**config.mk**
```make
export PLATFORM = asap7
export DESIGN_NAME = bcd_adder8_ctl
export DESIGN_NICKNAME = d
export VERILOG_FILES = /design/src/rtl/bcd_adder8_ctl.sv
export SDC_FILE = /design/constraint.sdc
export NUM_CORES = 1
export LEC_CHECK = 0
export ABC_CLOCK_PERIOD_IN_PS = 500
export BUFFER_PORTS_ARGS = -buffer_cell BUFx2_ASAP7_75t_R
export CORE_UTILIZATION = 60
export CORNER = TC
export CTS_CLUSTER_SIZE = 28
export DETAILED_ROUTE_END_ITERATION = 12
export PLACE_DENSITY = 0.91
export SYNTH_ARGS = -nofsm -noshare
export SYNTH_HDL_FRONTEND = slang
export SYNTH_SLANG_ARGS = --single-unit
export TNS_END_PERCENT = 10
```
**constraint.sdc**
```tcl
# times in ps, capacitances in fF
create_clock -name clk -period 500 [get_ports clk]
set_input_delay 75 -clock clk [delete_from_list [all_inputs] [get_ports clk]]
set_output_delay 75 -clock clk [all_outputs]
set_load 2 [all_outputs]
```
**src/rtl/bcd_adder8_ctl.sv**
```systemverilog
`default_nettype none
// ============================================================================
// bcd_adder8_ctl : operand entry sequencer and two-cycle digit-serial BCD adder
// Rev 1.0 - initial release
// ============================================================================
module bcd_adder8_ctl #(
  parameter int BLINK_CYCLES = 25_000_000
) (
  input  logic        clk,
  input  logic        reset_n,
  input  logic [9:0]  SW,
  input  logic        enter,
  output logic [2:0]  out_mux_sel,
  output logic [11:0] RSLT,
  output logic        rslt_valid
);

  localparam logic [2:0] c_SHOWA     = 3'd0;
  localparam logic [2:0] c_SHOWB     = 3'd1;
  localparam logic [2:0] c_SHOWCIN   = 3'd2;
  localparam logic [2:0] c_SHOWRSLT  = 3'd3;
  localparam logic [2:0] c_SHOWBLNKS = 3'd5;
  localparam logic [2:0] c_SHOWERR   = 3'd6;

  localparam int c_CNT_W = (BLINK_CYCLES > 2) ? $clog2(BLINK_CYCLES) : 1;
  localparam logic [c_CNT_W-1:0] c_CNT_MAX = c_CNT_W'(BLINK_CYCLES - 1);

  typedef enum logic [2:0] {
    S_A     = 3'd0,
    S_B     = 3'd1,
    S_CIN   = 3'd2,
    S_ADDLO = 3'd3,
    S_ADDHI = 3'd4,
    S_RSLT  = 3'd5,
    S_ERR   = 3'd6
  } state_t;

  state_t             r_state;
  logic [7:0]         r_a;
  logic [7:0]         r_b;
  logic               r_cin;
  logic               r_c1;
  logic               r_enter_q;
  logic [c_CNT_W-1:0] r_cnt;
  logic               r_phase;
  logic [2:0]         r_sel;
  logic               r_valid;
  logic [11:0]        r_rslt;

  logic       w_press;
  logic       w_sw_bad;
  logic [4:0] w_lo;
  logic [4:0] w_hi;
  logic       w_unused_sw;

  // One BCD digit: {carry, corrected digit}; the +6 correction wraps in 4 bits.
  function automatic logic [4:0] digit_add(input logic [3:0] x, input logic [3:0] y,
                                           input logic ci);
    logic [4:0] s;
    s = 5'(x) + 5'(y) + 5'(ci);
    if (s > 5'd9) return {1'b1, s[3:0] + 4'd6};
    else          return {1'b0, s[3:0]};
  endfunction

  assign w_press     = enter & ~r_enter_q;
  assign w_sw_bad    = (SW[7:4] > 4'd9) || (SW[3:0] > 4'd9);
  assign w_lo        = digit_add(r_a[3:0], r_b[3:0], r_cin);
  assign w_hi        = digit_add(r_a[7:4], r_b[7:4], r_c1);
  assign w_unused_sw = ^SW[9:8];

  always_ff @(posedge clk) begin
    if (!reset_n) begin
      r_state   <= S_A;
      r_a       <= 8'h00;
      r_b       <= 8'h00;
      r_cin     <= 1'b0;
      r_c1      <= 1'b0;
      r_enter_q <= 1'b1;
      r_cnt     <= '0;
      r_phase   <= 1'b0;
      r_sel     <= c_SHOWA;
      r_valid   <= 1'b0;
      r_rslt    <= 12'h000;
    end else begin
      r_enter_q <= enter;
      case (r_state)
        S_A: begin
          if (w_press) begin
            if (w_sw_bad) begin
              r_state <= S_ERR;
              r_sel   <= c_SHOWERR;
              r_cnt   <= '0;
              r_phase <= 1'b0;
            end else begin
              r_a     <= SW[7:0];
              r_state <= S_B;
              r_sel   <= c_SHOWB;
            end
          end
        end
        S_B: begin
          if (w_press) begin
            if (w_sw_bad) begin
              r_state <= S_ERR;
              r_sel   <= c_SHOWERR;
              r_cnt   <= '0;
              r_phase <= 1'b0;
            end else begin
              r_b     <= SW[7:0];
              r_state <= S_CIN;
              r_sel   <= c_SHOWCIN;
            end
          end
        end
        S_CIN: begin
          if (w_press) begin
            r_cin   <= SW[0];
            r_state <= S_ADDLO;
            r_sel   <= c_SHOWBLNKS;
          end
        end
        S_ADDLO: begin
          r_rslt[3:0] <= w_lo[3:0];
          r_c1        <= w_lo[4];
          r_state     <= S_ADDHI;
          r_sel       <= c_SHOWBLNKS;
        end
        S_ADDHI: begin
          r_rslt[7:4]  <= w_hi[3:0];
          r_rslt[11:8] <= {3'b000, w_hi[4]};
          r_state      <= S_RSLT;
          r_sel        <= c_SHOWRSLT;
          r_valid      <= 1'b1;
        end
        S_RSLT: begin
          if (w_press) begin
            r_state <= S_A;
            r_sel   <= c_SHOWA;
            r_valid <= 1'b0;
          end
        end
        S_ERR: begin
          if (w_press) begin
            r_state <= S_A;
            r_sel   <= c_SHOWA;
            r_cnt   <= '0;
            r_phase <= 1'b0;
          end else if (r_cnt == c_CNT_MAX) begin
            // Phase flips here, so the select follows the new phase.
            r_cnt   <= '0;
            r_phase <= ~r_phase;
            r_sel   <= r_phase ? c_SHOWERR : c_SHOWBLNKS;
          end else begin
            r_cnt <= r_cnt + c_CNT_W'(1);
          end
        end
        default: begin
          r_state <= S_A;
          r_sel   <= c_SHOWA;
          r_valid <= 1'b0;
          r_cnt   <= '0;
          r_phase <= 1'b0;
        end
      endcase
    end
  end

  assign out_mux_sel = r_sel;
  assign rslt_valid  = r_valid;
  assign RSLT        = r_rslt;

endmodule
`default_nettype wire

```
==> results.cfg, run 1 <==
[timing]
fin_setup_tns_ps = 0
timing.fmax_mhz = 2610
final-setup-viol-count = 0
fin_crit_sh = 0.765
max_slew.worst_pin.slew_ps = 165
drv_slew = 0
grt_setup_unrepaired = false
slew_headroom = 0.483
post-route-min-period_ps = 382
skew_ps = 5.60
hold_viol = 0

[place]
gp_congestion = 0.555
placed_cell_area_um2 = 51.1
dp_hpwl_um = 574
portBuffers = 23

[min_path]
hold_class = in -> reg

[global_route]
grt_overflow = 0
grt_pass1_vias = 3237
grt_pass1_wl_mm = 1.38
grt_usage = 0.0849
grt_max_degree = 44

[yosys]
synth_common_cells = DFFHQNx1, OA211x2, INVx1, NAND2x1, AO21x1
synthSimpleGateAreaFrac = 0.222
synth_compound_area_frac = 0.283
syn_inst = 383
ys_ff_latch = 61
seq_area_frac_synth = 0.363
async_flop_share = 0
synthFlopType = DFFHQNx1
synth_most_common_cell = DFFHQNx1
synth-xor-area-share = 0.0229
synth_comb_area_leader = compound AO/OA/AOI/OAI gates
synthAdderAreaFrac = 0.0357
yosys_warnings = 1
synth_top_area_frac = 0.363
synth.largest_area_cell = DFFHQNx1
syn_avg_cell_area_um2 = 0.128
synth_cell_types = 31
synthTopCellsByArea = DFFHQNx1, OA211x2, NAND2x1
syn_area_um2 = 49.0

[critical_path]
required_ps = 550
startpoint_type = register
cp-end-kind = register
crit_type = reg -> reg
worst_ep_arrival_time_ps = 433
worst-path-max-fanout = 6

[run_status]
outcome = completed

[die]
die_x_um = 11.0
pin_count = 29
die_area_um2 = 122
fp-row-count = 33
core_area_um2 = 79.9
fp.dieH_um = 11.0
start_util = 0.614

[routing]
ant_nets = 0
drc = 0
dr_wl_m3_um = 419
num_vias = 3489
m4_length_um = 71
wl_m2_um = 300
dr.pass1.iters = 6
avgRoutedWirePerCell_um = 1.74
avgViaCountPerCell = 7.44
drt_iter0_markers = 162
wirelength_um = 816

[clocking]
hold_buffers = 0
clock-sinks = 61
clk_pin_slew_worst_paths_ps = 31
root_buffer = BUFx2
htree_num_levels = 3
cts_setup_buffers = 0
ctsResizeCount = 0
clock_latency_ps = 63
cts_made_buffers = 9
ctsLongestPathBuffers = 2
cts_tree = done

[finish]
syn2layout_area_growth_pct = 7.97
fin_area_um2 = 52.9
final_util = 0.663
nets = 417
diodes = 0
regArea_um2 = 17.8
multiInputGateArea_um2 = 27.6
fill_cells = 377
drive_gt1_frac = 0.350

[run]
cap_viol_max_count = 0

[pwr]
p_leak_nw = 48.9
power_density_nw_per_um2 = 5610
ir_drop_v = 0.00178
fin_total_pwr_uw = 297
[placed cells by master (no fill, tap or decap)]
master / count
AOI221x1: 2
NOR2x1: 15
OA31x2: 2
AOI21x1: 4
AO21x1: 23
AND4x1: 3
XNOR2x2: 7
OA21x2: 18
NOR3x1: 1
OAI22x1: 1
INVx3: 1
AND2x2: 13
OA211x2: 48
TIELOx1: 3
AND5x1: 1
BUFx24: 1
MAJx2: 4
OR4x1: 10
DFFHQNx1: 61
NAND2x1: 29
OR5x1: 9
BUFx10: 2
OAI21x1: 16
INVx1: 44
OR3x1: 18
OA22x2: 1
BUFx2: 34
FAx1: 6
AO21x2: 1
OR2x2: 8
AND3x1: 11
BUFx4f: 1
AOI211x1: 5
[kinds of logic after synthesis]
logic type | after synthesis
other | 1
adder cells (fa/ha/maj) | 10
AO/OA/AOI/OAI | 121
XOR/XNOR | 7
flip-flops | 61
AND/OR/NAND/NOR | 118
buffers and inverters | 65
[cell type report]
type | instances | area share
clock buffer | 15 | 0.0333
timing repair buffer | 23 | 0.0317
tie | 3 | 0.00248
clock inverter | 1 | 0.00138
sequential | 61 | 0.336
inverter | 44 | 0.0364
multi-input combinational | 256 | 0.522
tap | 66 | 0.0364
[flip-flops by register name, summed over array words and instances (netlist names)]
name / count
r_c1: 1
r_cnt: 25
r_phase: 1
out_mux_sel: 3
r_cin: 1
RSLT: 9
r_state: 3
r_enter_q: 1
r_a: 8
rslt_valid: 1
r_b: 8
[per-stage QoR]
step                      hold WS, ps  worst slack (ps)  instances
final                            32.4               118        469
after detailed placement         59.3               120        453
after CTS                        32.0               119        469
after floorplan                  55.2               143        385
after global routing             28.9              99.5        469
after global placement           58.1               129        453
[where the power goes]
| part | switching, mW | internal, mW | leakage [nW] |
|---|---|---|---|
| combinational | 0.0156 | 0.0141 | 33.3 |
| clock | 0.0524 | 0.0626 | 2.29 |
| sequential | 0.00359 | 0.148 | 13.4 |
| total | 0.0716 | 0.225 | 48.9 |
[critical path, stage by stage (launching register included)]
cell and delay (ps):
DFFHQNx1 60, INVx1 20, FAx1 29, MAJx2 35, MAJx2 29, FAx1 91
INVx1 36, AND2x2 27, AO21x1 18, OA211x2 25
[per-layer routing]
metal / vias to the layer above / part of all wire / GRT usage
M3: 204 / 0.51 / 0.179
M1: 1373 / - / -
M5: 0 / 0.031 / 0.0287
M6: 0 / 0 / 0
M2: 1883 / 0.37 / 0.177
M4: 29 / 0.087 / 0.0266
M7: - / 0 / 0
[final timing paths]
check,start,endpoint,slack [ps],cells after the start
min,enter,r_enter_q,32,3
min reg2reg,r_cnt[22],r_cnt[22],59,1
max,r_b[4],RSLT[7],118,9
max reg2reg,r_b[4],RSLT[7],118,9
No activity file was read; power rests on OpenSTA's default activity.
==> run 2, diff against run 1 <==
- ABC_AREA: not set -> 1
- ABC_CLOCK_PERIOD_IN_PS: 500 -> 345
- CORE_UTILIZATION: 60 -> 55
- PLACE_DENSITY: 0.91 -> 0.88
- clock period: 500 -> 345 ps (I/O delays scaled with it)
==> run 2 against run 1 <==
Sequential power up 45%; clock power increased by 12%; largest power group unchanged; largest cell class unchanged; global-route usage shrank 0.47 points; highest routed layer unchanged.
==> results.cfg, run 2 <==
[yosys]
async_flop_share = 0
synthAdderAreaFrac = 0.0207
synth-xor-area-share = 0.0190
synthFlopType = DFFHQNx1
synth_comb_area_leader = simple AND/OR/NAND/NOR gates
seq_area_frac_synth = 0.301
syn_area_um2 = 59.0
synth_most_common_cell = INVx1
synth_compound_area_frac = 0.221
yosys_warnings = 1
ys_ff_latch = 61
synth_top_area_frac = 0.301
synthTopCellsByArea = DFFHQNx1, AOI21x1, NOR2x1
syn_inst = 471
synth_common_cells = INVx1, DFFHQNx1, NOR2x1, NAND2x1, AOI21x1
synth_cell_types = 33
synthSimpleGateAreaFrac = 0.344
synth.largest_area_cell = DFFHQNx1
syn_avg_cell_area_um2 = 0.125

[routing]
avgViaCountPerCell = 6.48
drc = 0
num_vias = 3835
ant_nets = 0
dr.pass1.iters = 4
wirelength_um = 939
drt_iter0_markers = 61
avgRoutedWirePerCell_um = 1.59

[die]
start_util = 0.558
pin_count = 29
core_area_um2 = 106
fp.dieH_um = 12.4
fp-row-count = 38
die_x_um = 12.4
die_area_um2 = 153

[clocking]
cts_tree = done
cts_made_buffers = 9
hold_buffers = 0
clock_latency_ps = 62
root_buffer = BUFx2
clock-sinks = 61
ctsLongestPathBuffers = 2
htree_num_levels = 3
clk_pin_slew_worst_paths_ps = 34

[finish]
fin_cells = 592
nets = 531
final_cell_mix = INVx1, DFFHQNx1, NOR2x1
drive_gt1_frac = 0.273
fill_cells = 533
diodes = 0
final_util = 0.610
largest_register = r_cnt
syn2layout_area_growth_pct = 9.23
final_common_cell = INVx1
largest_reg_flops = 25
fin_area_um2 = 64.5
regArea_um2 = 17.8
multiInputGateArea_um2 = 35.7

[timing]
worst_hold_slack_ps = 8.06
max_slew.worst_pin.slew_ps = 153
timing.fmax_mhz = 2910
setup_slack_ps = 0.784
fin_setup_tns_ps = 0
hold_viol = 0
grt_setup_unrepaired = true
skew_ps = 5.59
final-setup-viol-count = 0
fin_crit_sh = 0.998
slew_headroom = 0.523
drv_slew = 0
post-route-min-period_ps = 344

[min_path]
hold_path_end = r_a[4]
hold_start = SW[4]
min_delay_path_depth = 2
hold_class = in -> reg

[place]
place_inst = 571
dp_slack_ps = -33.2
gp_congestion = 0.546
placed_cell_area_um2 = 62.6
portBuffers = 23
dp_hpwl_um = 724

[pwr]
seqPwrFrac = 0.530
switching_power_uw = 123
power_frac_clock = 0.308
fin_total_pwr_uw = 417
power_density_nw_per_um2 = 6470
combPwrFrac = 0.162
ir_drop_v = 0.00287
p_leak_nw = 57.3
switching_share = 0.296
p_int_uw = 294

[global_route]
grt_pass1_vias = 3767
grt_overflow = 0
grt_pass1_wl_mm = 1.63
grt_max_degree = 22
grt_usage = 0.0802

[critical_path]
r2r-start = r_a[4]
worst_ep_arrival_time_ps = 394
cp-end-kind = register
worst-path-max-fanout = 4
startpoint_type = register
crit_type = reg -> reg
required_ps = 395
rrSetupSlack_ps = 0.8
r2r_end = RSLT[5]
rr_worst_depth = 12

[run_status]
outcome = completed

[run]
cap_viol_max_count = 0
==> run 2: timing repair <==
item,4_1_cts,5_1_grt
pin swaps,5,6
hold endpoints to repair,0,0
endpoints found under the setup margin,8,8
cloned,0,0
setup buffers,2,4
resized for setup,0,4
==> run 2: per-layer routing <==
metal	up-vias	global-route usage	wire length (um)
M7	-	0	0
M6	0	0	0
M5	0	0.0196	19
M4	28	0.0221	58
M3	144	0.184	522
M2	2094	0.161	339
M1	1569	-	-
==> run 2: how the worst max path moves through the flow <==
| stage | from | end | slack, ps | cells after the start |
|---|---|---|---|---|
| 5_1_grt | r_a[4] | RSLT[5] | -16 | 12 |
| 6_report | r_a[4] | RSLT[5] | 0.8 | 12 |
| 3_3_place_gp | r_a[4] | RSLT[7] | -23 | 10 |
| 4_1_cts | r_a[4] | RSLT[5] | -26 | 11 |
| 3_5_place_dp | r_a[0] | RSLT[3] | -33 | 10 |
| 2_1_floorplan | r_a[0] | RSLT[1] | -23 | 11 |
==> run 2: worst max-delay path, cell delays in order (launching register included) <==
cell and delay [ps]:
DFFHQNx1 60, INVx1 16, FAx1 31, INVx1 18, AO21x1 26, NAND2x1 11, OA21x2 26, FAx1 62
BUFx3 32, INVx2 9, OAI21x1 15, AOI21x1 13, AOI21x1 12
==> run 2: cell type report <==
cell class,instances,share of cell area
Tap cell,76,0.0344
Clock inverter,3,0.00339
Multi-Input combinational cell,317,0.554
Timing Repair Buffer,50,0.0635
Inverter,70,0.0502
Tie cell,3,0.00203
Clock buffer,12,0.0170
Sequential cell,61,0.276
==> run 2: power groups by stage <==
stage	combinational (mW)	clock (mW)	sequential (mW)
final	0.0674	0.129	0.221
after global routing	0.0705	0.135	0.222
after CTS	0.0673	0.129	0.221
after detailed placement	0.0667	0	0.231
after global placement	0.0659	0	0.230
after floorplan	0.0599	0	0.230
==> run 2: kinds of logic (layout without fill, tap and decap cells) <==
kind of cell	count (synthesis)	after routing
AOI/OAI and AO/OA	119	119
xor gates and xnor gates	7	7
adders and majority gates	6	6
buffers and inverters	92	135
DFF	61	61
other	1	3
and+or+nand+nor	185	185
==> run 3, diff against run 2 <==
- RECOVER_POWER: not set -> 50
==> run 3 against run 2 <==
Power decreased by 0.23%; cell area decreased by 0.34%; critical path depth unchanged; critical path type unchanged; die area unchanged; sequential share of layout area increased by 0.094 points.
==> results.cfg, run 3 (synthesis results as in run 2) <==
[run_status]
outcome = completed

[finish]
multiInputGateArea_um2 = 35.6
final_cell_mix = INVx1, DFFHQNx1, NOR2x1
drive_gt1_frac = 0.269
nets = 531
largest_register = r_cnt
regArea_um2 = 17.8
fill_cells = 533
largest_reg_flops = 25
diodes = 0
final_common_cell = INVx1
fin_cells = 592
final_util = 0.607
syn2layout_area_growth_pct = 8.86
fin_area_um2 = 64.3

[timing]
fin_setup_tns_ps = 0
fin_crit_sh = 0.999
slew_headroom = 0.516
final-setup-viol-count = 0
hold_viol = 0
drv_slew = 0
worst_hold_slack_ps = 7.53
grt_setup_unrepaired = true
max_slew.worst_pin.slew_ps = 155
post-route-min-period_ps = 345
timing.fmax_mhz = 2900
skew_ps = 5.59

[die]
die_x_um = 12.4
fp.dieH_um = 12.4
pin_count = 29
die_area_um2 = 153
start_util = 0.558
core_area_um2 = 106
fp-row-count = 38

[routing]
wirelength_um = 937
ant_nets = 0
avgViaCountPerCell = 6.50
drt_iter0_markers = 57
num_vias = 3849
drc = 0
dr.pass1.iters = 4
avgRoutedWirePerCell_um = 1.58

[clocking]
root_buffer = BUFx2
htree_num_levels = 3
clk_pin_slew_worst_paths_ps = 34
cts_tree = done
ctsLongestPathBuffers = 2
clock_latency_ps = 63
cts_made_buffers = 9
clock-sinks = 61

[critical_path]
r2r_end = RSLT[5]
worst_ep_arrival_time_ps = 394
r2r-start = r_a[4]
worst-path-max-fanout = 4
rrSetupSlack_ps = 0.2
required_ps = 395
startpoint_type = register
rr_worst_depth = 12
cpMaxStageDelayCell = FAx1
path_cells = INVx1 > FAx1 > INVx1 > AO21x1 > NAND2x1 > OA21x2 > FAx1 > BUFx3 > INVx2 > OAI21x1 > AOI21x1 > AOI21x1
crit_type = reg -> reg
cp-end-kind = register
critPathTopFamily = adder cells
slowest_delay_ps = 62
critical_path_buf_inv_count = 4

[global_route]
grt_usage = 0.0802
grt_max_degree = 22
grt_pass1_vias = 3767
grt_pass1_wl_mm = 1.63
grt_overflow = 0

[pwr]
ir_drop_v = 0.00287
p_leak_nw = 56.8
power_density_nw_per_um2 = 6480

[run]
cap_viol_max_count = 0

[min_path]
min_delay_path_depth = 2
hold_class = in -> reg
hold_path_end = r_a[4]
hold_start = SW[4]

[place]
place_inst = 571
gp_congestion = 0.546
dp_hpwl_um = 724
portBuffers = 23
placed_cell_area_um2 = 62.6
==> run 3: worst max path at each step <==
stage                     depth (start not counted)    from      end  slack (ps)
final                                            12  r_a[4]  RSLT[5]         0.2
after global routing                             12  r_a[4]  RSLT[5]         -16
after CTS                                        11  r_a[4]  RSLT[5]         -26
after detailed placement                         10  r_a[0]  RSLT[3]         -33
after global placement                           10  r_a[4]  RSLT[7]         -23
after floorplan                                  11  r_a[0]  RSLT[1]         -23
==> run 3: repair_timing <==
action | CTS | global route
pin swaps | 5 | 6
gates resized for setup | 0 | 4
setup buffers | 2 | 4
endpoints found under the setup margin | 8 | 8
hold buffers | 0 | 0
==> run 3: area by class of cell <==
type,count,share of cell area
repair buffers,50,0.0631
tie cells,3,0.00204
inverters,70,0.0494
clock inverters,3,0.00340
clock buffers,12,0.0170
flip-flops and latches,61,0.277
multi-input cells,317,0.554
well taps,76,0.0345
==> run 3: layer usage <==
layer	global-route usage	routed length, um	part of all wire
M2	0.161	342	0.36
M3	0.184	517	0.55
M4	0.0221	57	0.061
M5	0.0196	19	0.020
M6	0	0	0
M7	0	0	0
==> run 3: through the flow <==
stage / power [mW] / setup slack [ps]
2_1_floorplan: 0.289 / -23.0
3_3_place_gp: 0.296 / -23.2
3_5_place_dp: 0.297 / -33.2
4_1_cts: 0.417 / -25.9
5_1_grt: 0.426 / -16.2
6_report: 0.416 / 0.236
==> run 3: where the power goes <==
group	switching (mW)	internal, mW
sequential	0.00451	0.217
combinational	0.0416	0.0247
clock	0.0767	0.0521
total	0.123	0.293
